==> src/rtl/ps2_key_decoder.sv <==
// PS/2 keyboard receiver: deserialises device frames, folds E0/F0 prefixes
// into single key events and buffers them in a first-word-fall-through FIFO.
// Ports:
//   clk, rst          system clock, asynchronous active-low reset
//   ps2_clk, ps2_data raw PS/2 pad inputs
//   evt_valid/ready   event handshake; evt_data = {ext, brk, code[7:0]}
//   evt_count         number of buffered events
//   overflow          sticky: event dropped on a full FIFO
//   frame_err         sticky: bad start/parity/stop or frame timeout
//   err_clr           clears both sticky flags
module ps2_key_decoder #(
  parameter int unsigned FIFO_DEPTH     = 16,
  parameter int unsigned SYNC_STAGES    = 3,
  parameter int unsigned TIMEOUT_CYCLES = 50000
) (
  input  logic                          clk,
  input  logic                          rst,
  input  logic                          ps2_clk,
  input  logic                          ps2_data,
  output logic                          evt_valid,
  input  logic                          evt_ready,
  output logic [9:0]                    evt_data,
  output logic [$clog2(FIFO_DEPTH):0]   evt_count,
  output logic                          overflow,
  output logic                          frame_err,
  input  logic                          err_clr
);

  localparam int unsigned AW = $clog2(FIFO_DEPTH);
  localparam int unsigned PW = AW + 1;
  localparam int unsigned TW = $clog2(TIMEOUT_CYCLES + 1);
  localparam logic [7:0] CODE_E0 = 8'hE0;
  localparam logic [7:0] CODE_F0 = 8'hF0;

  typedef enum logic [1:0] {ST_IDLE, ST_E0, ST_F0, ST_E0F0} state_e;

  // Synchronisers, reset to the idle-high bus level
  logic [SYNC_STAGES-1:0] clk_sync_q, dat_sync_q;
  logic                   clk_prev_q;
  logic                   sample_c, bit_c;

  always_ff @(posedge clk or negedge rst) begin
    if (!rst) begin
      clk_sync_q <= '1;
      dat_sync_q <= '1;
      clk_prev_q <= 1'b1;
    end else begin
      clk_sync_q <= {clk_sync_q[SYNC_STAGES-2:0], ps2_clk};
      dat_sync_q <= {dat_sync_q[SYNC_STAGES-2:0], ps2_data};
      clk_prev_q <= clk_sync_q[SYNC_STAGES-1];
    end
  end

  assign sample_c = clk_prev_q & ~clk_sync_q[SYNC_STAGES-1];
  assign bit_c    = dat_sync_q[SYNC_STAGES-1];

  // Frame deserialiser and inactivity timeout
  logic [3:0]    bit_cnt_q, bit_cnt_d;
  logic [9:0]    shift_q, shift_d;      // {parity, data[7:0], start} once full
  logic [TW-1:0] to_cnt_q, to_cnt_d;
  logic          byte_valid_q, byte_valid_d;
  logic [7:0]    byte_q, byte_d;
  logic          frame_bad_c, timeout_c;

  always_comb begin
    bit_cnt_d    = bit_cnt_q;
    shift_d      = shift_q;
    to_cnt_d     = to_cnt_q;
    byte_valid_d = 1'b0;
    byte_d       = byte_q;
    frame_bad_c  = 1'b0;
    timeout_c    = 1'b0;
    if (sample_c) begin
      to_cnt_d = '0;
      if (bit_cnt_q == 4'd10) begin
        bit_cnt_d = 4'd0;
        if (!shift_q[0] && (^shift_q[9:1]) && bit_c) begin
          byte_valid_d = 1'b1;
          byte_d       = shift_q[8:1];
        end else begin
          frame_bad_c = 1'b1;
        end
      end else begin
        bit_cnt_d = bit_cnt_q + 4'd1;
        shift_d   = {bit_c, shift_q[9:1]};
      end
    end else if (bit_cnt_q != 4'd0) begin
      if (to_cnt_q == TW'(TIMEOUT_CYCLES - 1)) begin
        timeout_c = 1'b1;
        bit_cnt_d = 4'd0;
        to_cnt_d  = '0;
      end else begin
        to_cnt_d = to_cnt_q + TW'(1);
      end
    end else begin
      to_cnt_d = '0;
    end
  end

  // Prefix-folding decoder
  state_e     state_q, state_d;
  logic       emit_c;
  logic [9:0] emit_data_c;

  always_comb begin
    state_d     = state_q;
    emit_c      = 1'b0;
    emit_data_c = '0;
    if (frame_bad_c || timeout_c) begin
      state_d = ST_IDLE;
    end else if (byte_valid_q) begin
      unique case (state_q)
        ST_IDLE: begin
          if (byte_q == CODE_E0)      state_d = ST_E0;
          else if (byte_q == CODE_F0) state_d = ST_F0;
          else begin
            emit_c      = 1'b1;
            emit_data_c = {2'b00, byte_q};
          end
        end
        ST_E0: begin
          if (byte_q == CODE_F0)      state_d = ST_E0F0;
          else if (byte_q != CODE_E0) begin
            emit_c      = 1'b1;
            emit_data_c = {2'b10, byte_q};
            state_d     = ST_IDLE;
          end
        end
        ST_F0: begin
          if (byte_q != CODE_E0 && byte_q != CODE_F0) begin
            emit_c      = 1'b1;
            emit_data_c = {2'b01, byte_q};
            state_d     = ST_IDLE;
          end
        end
        ST_E0F0: begin
          if (byte_q != CODE_E0 && byte_q != CODE_F0) begin
            emit_c      = 1'b1;
            emit_data_c = {2'b11, byte_q};
            state_d     = ST_IDLE;
          end
        end
        default: state_d = ST_IDLE;
      endcase
    end
  end

  // Event FIFO with registered head, count and sticky flags
  logic [9:0]    mem_q [FIFO_DEPTH];
  logic [PW-1:0] wr_q, wr_d, rd_q, rd_d, cnt_q, cnt_d;
  logic [9:0]    head_q, head_d;
  logic          valid_q, valid_d;
  logic          ovf_q, ovf_d, ferr_q, ferr_d;
  logic          pop_c, full_c, push_c, drop_c;

  always_comb begin
    pop_c   = valid_q & evt_ready;
    full_c  = (cnt_q == PW'(FIFO_DEPTH));
    push_c  = emit_c & (~full_c | pop_c);
    drop_c  = emit_c & full_c & ~pop_c;
    wr_d    = wr_q + PW'(push_c);
    rd_d    = rd_q + PW'(pop_c);
    cnt_d   = cnt_q + PW'(push_c) - PW'(pop_c);
    valid_d = (cnt_d != '0);
    // The entry being written this cycle may itself become the new head
    if (cnt_d == '0)
      head_d = '0;
    else if (push_c && (wr_q[AW-1:0] == rd_d[AW-1:0]))
      head_d = emit_data_c;
    else
      head_d = mem_q[rd_d[AW-1:0]];
    ovf_d  = (ovf_q & ~err_clr) | drop_c;
    ferr_d = (ferr_q & ~err_clr) | frame_bad_c | timeout_c;
  end

  always_ff @(posedge clk) begin
    if (push_c) mem_q[wr_q[AW-1:0]] <= emit_data_c;
  end

  always_ff @(posedge clk or negedge rst) begin
    if (!rst) begin
      bit_cnt_q    <= '0;
      shift_q      <= '0;
      to_cnt_q     <= '0;
      byte_valid_q <= 1'b0;
      byte_q       <= '0;
      state_q      <= ST_IDLE;
      wr_q         <= '0;
      rd_q         <= '0;
      cnt_q        <= '0;
      head_q       <= '0;
      valid_q      <= 1'b0;
      ovf_q        <= 1'b0;
      ferr_q       <= 1'b0;
    end else begin
      bit_cnt_q    <= bit_cnt_d;
      shift_q      <= shift_d;
      to_cnt_q     <= to_cnt_d;
      byte_valid_q <= byte_valid_d;
      byte_q       <= byte_d;
      state_q      <= state_d;
      wr_q         <= wr_d;
      rd_q         <= rd_d;
      cnt_q        <= cnt_d;
      head_q       <= head_d;
      valid_q      <= valid_d;
      ovf_q        <= ovf_d;
      ferr_q       <= ferr_d;
    end
  end

  assign evt_valid = valid_q;
  assign evt_data  = head_q;
  assign evt_count = cnt_q;
  assign overflow  = ovf_q;
  assign frame_err = ferr_q;

endmodule

==> config.mk <==
export PLATFORM = ihp-sg13g2
export DESIGN_NAME = ps2_key_decoder
export DESIGN_NICKNAME = d
export VERILOG_FILES = /design/src/rtl/ps2_key_decoder.sv
export SDC_FILE = /design/constraint.sdc
export NUM_CORES = 1
export LEC_CHECK = 0
export ABC_AREA = 0
export BUFFER_PORTS_ARGS = -buffer_cell sg13g2_buf_2
export CAP_MARGIN = 20
export CORE_UTILIZATION = 45
export DETAILED_ROUTE_END_ITERATION = 10
export PLACE_DENSITY = 0.67
export SLEW_MARGIN = 0
export SYNTH_ARGS = -nofsm -noshare
export SYNTH_HDL_FRONTEND = slang
export SYNTH_SLANG_ARGS = --single-unit
==> constraint.sdc <==
create_clock -name clk -period 1.6 [get_ports clk]
set_input_delay 0.24 -clock clk [delete_from_list [all_inputs] [get_ports clk]]
set_output_delay 0.24 -clock clk [all_outputs]
set_load 0.01 [all_outputs]
==> results.md, run 1 <==
- The detail-routed via count per cell is 5.73.
- The max-fanout violation count came to 0.
- The setup path with the least slack is of type register to register.
- The startpoint kind of the worst setup timing path is a register.
- The net switching share of the total power is 19.0%.
- The most critical setup path has its endpoint at mem_q[2][4].
- The buffer cell driving the clock tree root is sg13g2_buf_8.
- The mean instance size in the synthesized netlist is 25.8 sq um.
- The clock tree from TritonCTS is done.
- After floorplanning, the core was sized to cover 43800 sq um.
- The largest net degree at the start of global routing is 9.
- For this run, design rule violations remaining after detail routing come to 0.
- The actual slew at the worst max-slew pin is approximately 0.27 ns.
- The H-tree was split into 3 levels.
- The final critical path takes up 110% of the cycle.
- The die width is 246 um.
- Buffers inserted during clock tree synthesis total 39.
- The placed cell area is 22500 sq um.
- The cell area that synthesis handed to floorplanning was roughly 20000 sq um.
- The post-CTS clock slew at the launch and capture registers of the worst setup and hold paths is 0.02 ns.
- The number of standard cells after synthesis is 776.
- The number of DRC markers in iteration 0 is slightly below 200.
- The tool flagged a number of max-cap violations equal to 0.
- The leakage component of the power is around 1400 nW.
- The power density relative to cell area is 724 nW/um^2.
- The number of I/O pins is 24.
- At the end of the flow, the number of nets in the layout was 1147.
- For the worst setup path, the data arrival time is 1.93 ns.
- Data on the critical path is required at its endpoint by 1.77 ns.
- The final core utilization is 57.5%.
- The remaining global-route overflow is 0.
- The peak fanout along the critical path is 7.
- The clock latency on the worst-skew pair is 0.29 ns.
- Dividing the detail-routed wire length by the instance count gives 29.7 um.
- The final reports fail on setup timing.
- The first-pass detailed-route iteration total is 4.
- The clock arrives with a little under 0.009 ns of skew.
- With fillers left out, the area of the finished cells amounts to 25200 sq um.
- The number of antenna repair diodes is 0.
- Sequential cells account for 46.6% of the total power.
- The clock network fraction of design power is roughly 28%.
- The yosys synthesis warning count is 1.
- The number of global-route vias before repair is between 7000 and 8000.
- The max-slew violation count is 0.
- The share of layout cells above drive strength 1 is around 20%.
- The final critical-path setup slack is -0.160 ns.
- The tap cell count is 0.
- The number of standard-cell rows in the floorplan is 55.
- The final HPWL from detailed placement is 24600 um.
- The overall routing resource usage is approximately 7.5%.
- Across all register-to-register paths, the minimum setup slack is -0.16 ns.
- Counting distinct cell types in the post-synthesis netlist gives 36.
- The number of hold-slack violations in the final timing report is 0.
- The overall power of the completed layout is 18.2 mW.
- The net switching power figure is 3.47 mW.
- Routability-driven placement finished with a final weighted congestion of about 0.46.
- After synthesis, flip-flops and latches occupy 57.2% of the total area.
- The count of port buffers added during placement is 23.
- The reg-to-reg endpoint is mem_q[2][4].
- For the finished layout, the period the worst path requires is between 1.5 and 2 ns.
- The full die area is 60500 sq um.
- The worst voltage drop across the vdd grid is 0.0102 V.
- The sort of element at the end of the critical path is a register.
- The worst hold path belongs to the class input port to register.
- The die is 246 um tall.
- The maximum operating frequency is 568 MHz.
- The worst-case clock buffer depth is 3.
- The flow ran to the end, but the final reports show violations.
- The starting utilization of the core area is roughly 46%.
- Internal power comes to 14.7 mW.
- Hold repair after CTS inserted 0 buffers.
- Setup repair after global routing could not meet its margin everywhere.
- The max-slew headroom at the worst pin is 89.3%.
- The combinational share of power is 25.2%.
- The most common flop cell mapped by yosys is sg13g2_dfrbpq_1.
- The number of cells on the worst reg-to-reg path is 12.
- The detail route stage leaves a number of antenna-violating nets equal to 0.
- The number of antenna violations at the first check in global routing was 0.
- The total number of vias is 6547.
- The start point of the critical path is shift_q[2].
- The reg-to-reg critical path startpoint is shift_q[2].
- The worst slack after detailed placement is -0.240 ns.
- The clock drives 234 sinks.
- The total setup violations reported at the end of the flow is 172.
- The first-pass GRT wire length is 52300 um.
- From synthesis to final layout, the design area changed by 25.6%.
- After synthesis the netlist holds a flip-flop and latch count of 234.
- The wire length after detailed routing is 33900 um.
-- cells in the mapped netlist (3+ instances only) --
cell type	instances	area, sq um
sg13g2_buf_2	28	254
sg13g2_a21oi_1	4	36.3
sg13g2_dfrbpq_1	234	11500
sg13g2_or2_1	3	27.2
sg13g2_nand2_2	4	43.5
sg13g2_o21ai_1	15	136
sg13g2_nand4_1	9	98.0
sg13g2_nand2b_1	3	27.2
sg13g2_nor3_1	3	27.2
sg13g2_nand3_1	10	90.7
sg13g2_xnor2_1	22	319
sg13g2_buf_4	9	131
sg13g2_a21o_1	4	50.8
sg13g2_and3_1	5	63.5
sg13g2_and4_1	4	58.1
sg13g2_nor2b_1	3	27.2
sg13g2_buf_1	14	102
sg13g2_mux2_1	185	3360
sg13g2_nor4_1	5	54.4
sg13g2_buf_8	19	448
sg13g2_mux4_1	50	1910
sg13g2_nand2_1	32	232
sg13g2_inv_1	15	81.6
sg13g2_a22oi_1	3	32.5
sg13g2_mux2_2	3	59.9
sg13g2_nor2_2	5	54.4
sg13g2_nor2_1	31	225
sg13g2_and2_1	29	263
sg13g2_xor2_1	16	232
-- state kept, by name (all words and copies together) (netlist names) --
signal,flops
clk_sync_q,3
byte_valid_q,1
mem_q,160
wr_q,4
evt_valid,1
clk_prev_q,1
state_q,2
evt_count,5
shift_q,10
overflow,1
to_cnt_q,16
evt_data,10
frame_err,1
bit_cnt_q,4
rd_q,4
byte_q,8
dat_sync_q,3
-- worst max-delay path: stages (launching register included) --
cell	delay, ns
sg13g2_dfrbpq_2	0.18
sg13g2_xnor2_1	0.10
sg13g2_xnor2_1	0.11
sg13g2_xnor2_1	0.14
sg13g2_or4_1	0.21
sg13g2_and3_2	0.12
sg13g2_buf_8	0.09
sg13g2_buf_8	0.07
sg13g2_nor4_2	0.09
sg13g2_buf_2	0.14
sg13g2_nand2_2	0.10
sg13g2_buf_8	0.13
sg13g2_mux2_1	0.14
-- power groups by stage --
stage	combinational (mW)	sequential (mW)	clock [mW]
after floorplan	3.22	8.56	0
after global placement	4.44	8.54	0
after detailed placement	4.47	8.55	0
after CTS	4.62	8.49	5.18
after global routing	4.87	8.51	5.39
final	4.60	8.48	5.13
-- logic make-up (layout without fill, tap and decap cells) --
logic type,count (synthesis),in the layout,share of synthesized area [%]
DFF,234,234,57.2
AOI/OAI and AO/OA,29,29,1.49
buffers and inverters,85,292,5.07
xor gates and xnor gates,38,38,2.75
muxes,238,238,26.6
other,1,160,0.0362
and+or+nand+nor,151,151,6.88
-- worst min-delay path by stage --
stage | start | to | slack [ns] | depth (start not counted)
floorplan | clk_sync_q[0] | clk_sync_q[1] | 0.18 | 0
global placement | dat_sync_q[0] | dat_sync_q[1] | 0.19 | 0
detailed placement | clk_sync_q[0] | clk_sync_q[1] | 0.18 | 0
CTS | ps2_clk | clk_sync_q[0] | 0.03 | 2
global route | ps2_clk | clk_sync_q[0] | 0.02 | 2
finish | ps2_data | dat_sync_q[0] | 0.06 | 2
-- per-layer routing --
metal | share of wire (%) | vias to the layer above | track usage, % | wire (um)
Metal5 | 0 | - | 0 | 0
Metal4 | 1.2 | 0 | 0.0503 | 422
Metal3 | 46 | 38 | 12.6 | 15600
Metal2 | 53 | 2945 | 18.0 | 17800
Metal1 | - | 3564 | - | -
-- stage by stage --
step	hold slack, ns	instances	setup TNS (ns)
after floorplan	0.184	935	-1.86
after global placement	0.186	1080	-24.97
after detailed placement	0.184	1080	-29.72
after CTS	0.0347	1140	-18.58
after global routing	0.0188	1142	-44.00
final	0.0574	1142	-19.76
-- placed cells by master, fill, tap and decap left out, types with 4 or more instances in the layout --
| master | instances |
|---|---|
| sg13g2_nor2_2 | 6 |
| sg13g2_buf_4 | 15 |
| sg13g2_mux2_1 | 185 |
| sg13g2_nand3_1 | 10 |
| sg13g2_and2_1 | 18 |
| sg13g2_o21ai_1 | 15 |
| sg13g2_dfrbpq_1 | 228 |
| sg13g2_dfrbpq_2 | 6 |
| sg13g2_buf_16 | 36 |
| sg13g2_nor4_2 | 4 |
| sg13g2_nand2_1 | 19 |
| sg13g2_and2_2 | 11 |
| sg13g2_and4_1 | 4 |
| sg13g2_nand2_2 | 17 |
| sg13g2_buf_1 | 105 |
| sg13g2_a21o_1 | 4 |
| sg13g2_nor2_1 | 30 |
| sg13g2_xor2_1 | 16 |
| sg13g2_xnor2_1 | 22 |
| sg13g2_buf_8 | 75 |
| sg13g2_inv_1 | 15 |
| sg13g2_mux4_1 | 50 |
| sg13g2_buf_2 | 46 |
| sg13g2_tiehi | 160 |
| sg13g2_nand4_1 | 9 |
-- repair_timing --
action | in CTS | in global routing
setup buffers | 20 | 6
hold endpoints to repair | 0 | 0
pin swaps | 26 | 10
gates resized for setup | 87 | 31
endpoints found under the setup margin | 177 | 190
-- final cells by class --
cell class	instances	area, sq um
Timing Repair Buffer	235	3090
Multi-Input combinational cell	456	7650
Fill cell	2153	18600
Sequential cell	234	11500
Inverter	15	81.6
Clock buffer	42	1710
Tie cell	160	1160
Note: power is estimated with default switching activity, not from simulation.
==> run 2: changes to the inputs <==
--- a/config.mk
+++ b/config.mk
@@ -9,8 +9,9 @@
 export BUFFER_PORTS_ARGS = -buffer_cell sg13g2_buf_2
 export CAP_MARGIN = 20
 export CORE_UTILIZATION = 45
+export CTS_CLUSTER_DIAMETER = 40
 export DETAILED_ROUTE_END_ITERATION = 10
-export PLACE_DENSITY = 0.67
+export PLACE_DENSITY = 0.64
 export SLEW_MARGIN = 0
 export SYNTH_ARGS = -nofsm -noshare
 export SYNTH_HDL_FRONTEND = slang
==> constraint.sdc (replaced) <==
create_clock -name clk -period 1.5 [get_ports clk]
set_input_delay 0.225 -clock clk [delete_from_list [all_inputs] [get_ports clk]]
set_output_delay 0.225 -clock clk [all_outputs]
set_load 0.01 [all_outputs]
==> run 2 against run 1 <==
Compared with the run above: hold slack lost 0.0012 ns; register-to-register slack lost 0.07 ns; flip-flop and latch count is the same; the run still ends with setup timing unresolved; cell area grew 3.9%; sequential share of layout area shrank 1.7 points; via count grew 1.7%; non-clock buffer count shrank 10; clock power grew 60%; first-iteration DRC count grew 9.7%; largest power group unchanged; critical path depth shrank 1; clock-buffer cell count grew 29; largest cell class unchanged.
==> results.md, run 2 (synthesis gave the netlist of run 1 again) <==
- The length of routed Metal3 wiring is 15000 um.
- The number of max-cap violations is 0.
- The number of I/O pins is 24.
- The critical path required time is 1.70 ns.
- The setup TNS after final layout is -31.62 ns.
- The overall routing resource usage is roughly 7.3%.
- Per report_power, the sequential group accounts for 40.9% of the total.
- Setup repair after global routing could not meet its margin everywhere.
- The worst setup path is launched from a register.
- The number of hold-slack violations in the final timing report is 0.
- The clock passes through at most 3 buffers.
- In this run the worst path has a maximum fanout of 5.
- Entering global routing, the biggest net connects 9 pins.
- The count of unresolved DRC violations after routing is 0.
- The max-slew violation count was 0.
- The area growth from synthesis to layout is 30.5%.
- The first-pass GRT wire length is about 52000 um.
- In this run the critical register-to-register path is launched from to_cnt_q[4].
- Clock tree synthesis inserted a total of 56 buffers.
- The number of antenna repair diodes is 0.
- The critical path in this run is classified as register to register.
- After floorplanning, the core was divided into 55 placement rows.
- In this run, the combinational gates consume between 20% and 30% of the power.
- The number of levels the H-tree was split into is 3.
- Setup slack on the critical path of the routed design comes to -0.229 ns.
- The total area inside the core boundary comes to 43800 sq um.
- The count of filler cells inserted in the layout is approximately 2100.
- The final reports fail on setup timing.
- After detailed routing, the average wire length per cell comes to roughly 28 um.
- The number of routed nets with antenna violations is 0.
- STA classifies the critical path endpoint as a register.
- Leaving out fill and tap cells, the most frequent cells in the layout are 230 x sg13g2_dfrbpq_1, 185 x sg13g2_mux2_1, 160 x sg13g2_tiehi.
- The number of global-route vias before repair is 7299.
- The final HPWL from detailed placement is 24200 um.
- Dividing the final minimum period by the clock period gives 115%.
- Internal power comes to between 15 and 20 mW.
- In this run the worst setup path begins at to_cnt_q[4].
- Dividing the detail-routed via count by the number of cells gives between 5 and 6.
- TritonCTS built the clock tree.
- Summing internal, switching and leakage power gives approximately 22 mW.
- The detailed-routing wirelength on Metal2 is 18300 um.
- The net switching share of the total power is a little under a fifth.
- The final layout contains routed wiring with a total length of 33500 um.
- The die span in y is 246 um.
- For this run, the post-layout net count is 1154.
- Tap insertion was completed with 0 tapcells.
- The post-CTS clock slew at the launch and capture registers of the worst setup and hold paths is 0.02 ns.
- The total setup violations reported at the end of the flow is 177.
- The area of the multi-input gates is 7660 sq um.
- The clock net in this run drives a total of 234 sinks.
- The worst hold path class is input port to register.
- The max-fanout violation count is 0.
- At the later pin of the worst-skew pair, clock insertion delay measures 0.32 ns.
- The arrival time of data at the critical path endpoint is 1.92 ns.
- Derived from the worst setup path, the maximum achievable clock frequency is 578 MHz.
- For this block, the initial DRC count from the detailed router was 214.
- The start point of the worst hold path is err_clr.
- Summing all flip-flop and latch instances after layout gives between 10000 and 15000 sq um.
- The full die area is around 61000 sq um.
- IR analysis of the VDD net gives a maximum drop of around 0.0083 V.
- The remaining global-route overflow is 0.
- The total number of vias is 6656.
- Routability-driven placement finished with a final weighted congestion of approximately 0.46.
- In this run the horizontal extent of the chip is ~250 um.
- The worst pin sits at a relative slew slack of 88.3%.
- The register with the most flip-flops in the layout has 160 of them.
- Dividing total power by cell area gives a power density of 843 nW/um^2.
- Of the total power, the clock network draws between 30% and 40%.
- The actual slew at the worst max-slew pin is 0.293 ns.
- The starting utilization of the core area is 45.7%.
- The minimum period implied by the final worst setup slack is between 1.5 and 2 ns.
- The post-route netlist has between 20% and 30% of its cells at a drive strength greater than 1.
- For this design the total switching power over the nets is 4.12 mW.
- The buffer cell driving the clock tree root is sg13g2_buf_8.
- The most frequent standard cell in the layout excluding fill and tap cells is sg13g2_dfrbpq_1.
- The first-pass detailed-route iteration total is 4.
- The run finished, with violations left.
- The worst-case clock skew is 0.0112 ns.
- The leakage component of the power is 1330 nW.
- The number of antenna violations at the first check in global routing is 0.
- The count of buffers added on input and output ports is 23.
- The amount of wire on Metal4 after detailed routing is 294 um.
[run 2: what timing repair did]
action,4_1_cts,5_1_grt
gates cloned,0,0
gates resized for setup,56,21
pin swaps,19,14
endpoints found under the hold margin,2,0
endpoints found under the setup margin,177,183
hold buffers,2,0
setup buffers,6,13
[run 2: routing by layer]
metal	track usage, %	vias up	part of all wire (%)
Metal1	-	3629	-
Metal2	18.1	2985	54
Metal3	11.9	42	45
Metal4	0	0	0.88
Metal5	0	-	0
[run 2: layout make-up]
cell class	instances	area share (%)
flip-flops and latches	234	43.9
multi-input cells	456	29.3
repair buffers	225	11.0
clock buffers	71	10.5
tie cells	160	4.44
clock inverters	18	0.527
inverters	15	0.312
[run 2: final timing paths]
check | end | slack [ns] | cells past startpoint
max | mem_q[0][3] | -0.23 | 11
min | frame_err | 0.06 | 2
max reg2reg | mem_q[0][3] | -0.23 | 11
min reg2reg | clk_sync_q[1] | 0.19 | 0
max in group asynchronous | evt_valid | 0.80 | 3
min in group asynchronous | shift_q[5] | 0.17 | 1
[run 2: worst max-delay path, cell delays in order, from the launching register on]
cell and delay [ns]:
sg13g2_dfrbpq_1 0.17, sg13g2_or2_1 0.13, sg13g2_nor4_2 0.20, sg13g2_and4_2 0.22, sg13g2_or4_1 0.09, sg13g2_and3_2 0.19
sg13g2_buf_8 0.09, sg13g2_nor4_2 0.03, sg13g2_buf_2 0.11, sg13g2_nand2_2 0.09, sg13g2_buf_8 0.11, sg13g2_mux2_1 0.16
[run 2: power groups by stage]
stage / clock network, mW / logic (mW) / registers (mW)
floorplan: 0 / 3.43 / 9.13
global placement: 0 / 4.76 / 9.08
detailed placement: 0 / 4.77 / 9.09
CTS: 8.30 / 4.80 / 9.02
global route: 8.56 / 5.02 / 9.04
finish: 8.23 / 4.78 / 9.02
[run 2: per-stage QoR]
stage | setup slack (ns) | cells | hold slack (ns) | util, % | area, sq um
3_5_place_dp | -0.344 | 1075 | 0.184 | 51.7 | 22700
3_3_place_gp | -0.332 | 1075 | 0.184 | 51.7 | 22700
6_report | -0.229 | 1179 | 0.0562 | 59.7 | 26100
4_1_cts | -0.217 | 1171 | 0.0266 | 59.3 | 26000
5_1_grt | -0.332 | 1179 | 0.0272 | 59.7 | 26100
2_1_floorplan | -0.136 | 935 | 0.184 | - | 21400
==> run 3: changes to the inputs <==
--- a/config.mk
+++ b/config.mk
@@ -8,10 +8,12 @@
 export ABC_AREA = 0
 export BUFFER_PORTS_ARGS = -buffer_cell sg13g2_buf_2
 export CAP_MARGIN = 20
-export CORE_UTILIZATION = 45
+export CELL_PAD_IN_SITES_DETAIL_PLACEMENT = 0
+export CELL_PAD_IN_SITES_GLOBAL_PLACEMENT = 2
+export CORE_UTILIZATION = 43
 export CTS_CLUSTER_DIAMETER = 40
 export DETAILED_ROUTE_END_ITERATION = 10
-export PLACE_DENSITY = 0.64
+export PLACE_DENSITY = 0.77
 export SLEW_MARGIN = 0
 export SYNTH_ARGS = -nofsm -noshare
 export SYNTH_HDL_FRONTEND = slang
==> run 3 against run 2 <==
Compared with the run above: the flow still finishes with violations (setup timing); via count rose by 0.35%; final cell count rose by 3.1%; register-to-register slack got worse by 0.06 ns; critical endpoint is now evt_data[6].
==> results.md, run 3 (synthesis gave the netlist of run 1 again) <==
- Excluding fillers, the count of instances in the completed layout stands at 1216.
- The tap cell count is 0.
- For the final database, setup skew stands at 0.00904 ns.
- Relative to the synthesized area, the layout overhead comes to 34.8%.
- The type of the worst setup path is register to register.
- The register-to-register setup slack is -0.29 ns.
- In this design, the stage delay of the slowest critical-path cell is about 0.21 ns.
- Before CTS, the worst setup slack after placement is -0.319 ns.
- The die is about 250 um wide.
- The wire length after detailed routing is 34500 um.
- The count of clock tree sinks is 234.
- Counting cells, the worst reg-to-reg path comes to 13.
- The max-fanout violation count is 0.
- Based on the critical path, the design can be clocked at up to 558 MHz.
- During I/O placement, the number of pins put on the boundary was 24.
- The first-pass detailed-route iteration total is 4.
- The H-tree generated during clock tree synthesis spans 3 levels.
- The die span in y is approximately 250 um.
- The sink of the worst hold path is frame_err.
- The weighted congestion at the end of routability-driven global placement is 0.451.
- The buffer cell driving the clock tree root is sg13g2_buf_8.
- The arrival time of data at the critical path endpoint is ~2.0 ns.
- The number of antenna violations at the first check in global routing is 0.
- In the finished design, the share of the clock period the worst path needs comes to 119%.
- At the worst endpoint, the required time is 1.71 ns.
- For this design the static power due to leakage is 1400 nW.
- The routed design uses 200 um of Metal4 wire.
- The library cell used most frequently in the layout, excluding fill and tap cells, is sg13g2_dfrbpq_1.
- The clock latency on the worst-skew pair is 0.33 ns.
- At the pin with the least slew margin, the transition time is 0.278 ns.
- The post-CTS clock slew at the launch and capture registers of the worst setup and hold paths is 0.02 ns.
- The reg-to-reg critical path startpoint is shift_q[2].
- Entering global routing, the biggest net connects 9 pins.
- Of the total power, the clock network draws between 30% and 40%.
- Summing all placed instances gives a cell area of about 23000 sq um.
- The detail-routed via count per cell is 5.49.
- The power density relative to cell area is 865 nW/um^2.
- The number of DRC markers in iteration 0 is 271.
- The setup TNS after final layout is -41.95 ns.
- The worst voltage drop across the vdd grid is 0.0232 V.
- The final core utilization is slightly below 60%.
- Counting the fill cells in the layout gives 2224.
- The startpoint kind of the worst setup timing path is a register.
- The number of standard-cell rows in the floorplan is 56.
- Setup violations remaining at the end of the flow were counted as 180.
- Summed over all nets, wire length on Metal3 after detailed routing comes to approximately 16000 um.
- The post-layout net count is approximately 1200.
- The max-slew headroom at the worst pin is 88.9%.
- The share of layout cells above drive strength 1 is 22.9%.
- The routed wire length per instance is 28.4 um.
- Among all stages on the critical path, the largest delay is contributed by sg13g2_or4_1.
- The net switching power figure is 4.40 mW.
- Once the floorplan was initialized, standard cells occupied 43.9% of the core.
- The critical path goes through xnor2_1, xnor2_1, xnor2_1, or4_1, buf_1, and3_2, buf_8, buf_2, o21ai_1, nand4_1, o21ai_1, buf_4, and2_1.
- Including well taps, the total number of placed cells is around 1100.
- After layout, the minimum clock period comes to 1.79 ns.
- In this run the most critical hold path is launched from err_clr.
- The sequential cell fraction of total power is around two fifths.
- The worst hold path class is input port to register.
- The depth of the worst hold-timing path is 2.
- The flow ran to the end, but the final reports show violations.
- The placeable core region is 45600 sq um.
- In this run switching power makes up a little under a fifth of total power.
- The count of port buffers added during placement is 23.
- The peak fanout along the critical path is 5.
- The completed layout was analyzed and its total power is 23.4 mW.
- Leaving out fill and tap cells, the most frequent cells in the layout are 230 x sg13g2_dfrbpq_1, 185 x sg13g2_mux2_1, 160 x sg13g2_tiehi.
- The worst-case clock buffer depth is 3.
- STA classifies the critical path endpoint as a register.
- Setup repair after global routing could not meet its margin everywhere.
- The cell type with the highest occurrence count on the critical path is sg13g2_xnor2_1.
- The number of hold-slack violations in the final timing report came to 0.
- The max-slew violation count is 0.
- The full die area is around 63000 sq um.
- The number of max-cap violations is 0.
- The final critical-path setup slack is -0.291 ns.
- Detailed placement ended at an HPWL of 24800 um.
- The count of unresolved DRC violations after routing is 0.
- The number of antenna repair diodes is 0.
- The first-pass GRT wire length is 53200 um.
- The number of global-route vias before repair is ~7600.
- Of the total power, combinational logic draws approximately a fifth.
- The tightest hold path in the finished design has a slack of 0.0471 ns.
- Counting the buffers created by CTS gives 60.
- The internal portion of the total power is around 19 mW.
- The total number of vias is 6679.
- The number of routed nets with antenna violations is 0.
- TritonCTS built the clock tree.
- The final reports fail on setup timing.
- The area of all placed cells without fillers is 27000 sq um.
- The detailed-routing wirelength on Metal2 is around 19000 um.
- Global routing finished with a remaining overflow of 0.
- The worst register-to-register path ends at evt_data[6].
- The overall routing resource usage is under 10%.
- The flip-flop count of the largest register, all copies and words added is 160.
==> run 3: cell types whose count changed in the layout (fill, tap and decap cells not counted), sizes merged <==
cell | previous run | this run
buf | 294 | 323
inv | 33 | 41
==> run 3: layout make-up <==
class                   count  area (sq um)  area share, %
repair buffers            246          3290           12.2
tie cells                 160          1160           4.30
inverters                  15          81.6          0.302
flip-flops and latches    234         11500           42.5
clock inverters            26           183          0.678
clock buffers              79          3170           11.7
multi-input cells         456          7650           28.3
==> run 3: power by group through the flow <==
stage | Sequential [mW] | Combinational, mW | Clock [mW]
floorplan | 9.13 | 3.43 | 0
global placement | 9.09 | 4.98 | 0
detailed placement | 9.09 | 4.99 | 0
CTS | 9.03 | 5.02 | 9.39
global route | 9.05 | 5.27 | 9.66
finish | 9.03 | 5.01 | 9.32
==> run 3: worst max-delay path by stage <==
| stage | from | endpoint | slack (ns) | cells after the start |
|---|---|---|---|---|
| CTS | to_cnt_q[5] | evt_data[6] | -0.35 | 12 |
| global placement | to_cnt_q[12] | evt_data[6] | -0.34 | 12 |
| global route | to_cnt_q[13] | evt_data[6] | -0.47 | 12 |
| finish | shift_q[2] | evt_data[6] | -0.29 | 13 |
| detailed placement | to_cnt_q[12] | evt_data[6] | -0.32 | 12 |
| floorplan | shift_q[2] | mem_q[3][0] | -0.14 | 12 |
==> run 3: what timing repair did <==
item / CTS / global route
hold endpoints to repair: 2 / 0
setup buffers: 24 / 7
hold buffers: 2 / 0
setup endpoints to repair: 178 / 186
gates resized for setup: 67 / 38
pin swaps: 17 / 18
==> run 3: critical path: cells and delay by family (launching register included) <==
family	cells	cell delay, ns
AO/OA/AOI/OAI	2	0.19
AND/OR/NAND/NOR	4	0.57
buffers and inverters	4	0.39
XOR/XNOR	3	0.34
flip-flops	1	0.18
==> run 3: metal layers <==
metal   global-route usage, %  vias up  part of all wire [%]
Metal1                      -     3677                     -
Metal2                   17.7     2973                    54
Metal3                   12.5       29                    46
Metal4                      0        0                  0.58
Metal5                      0        -                     0
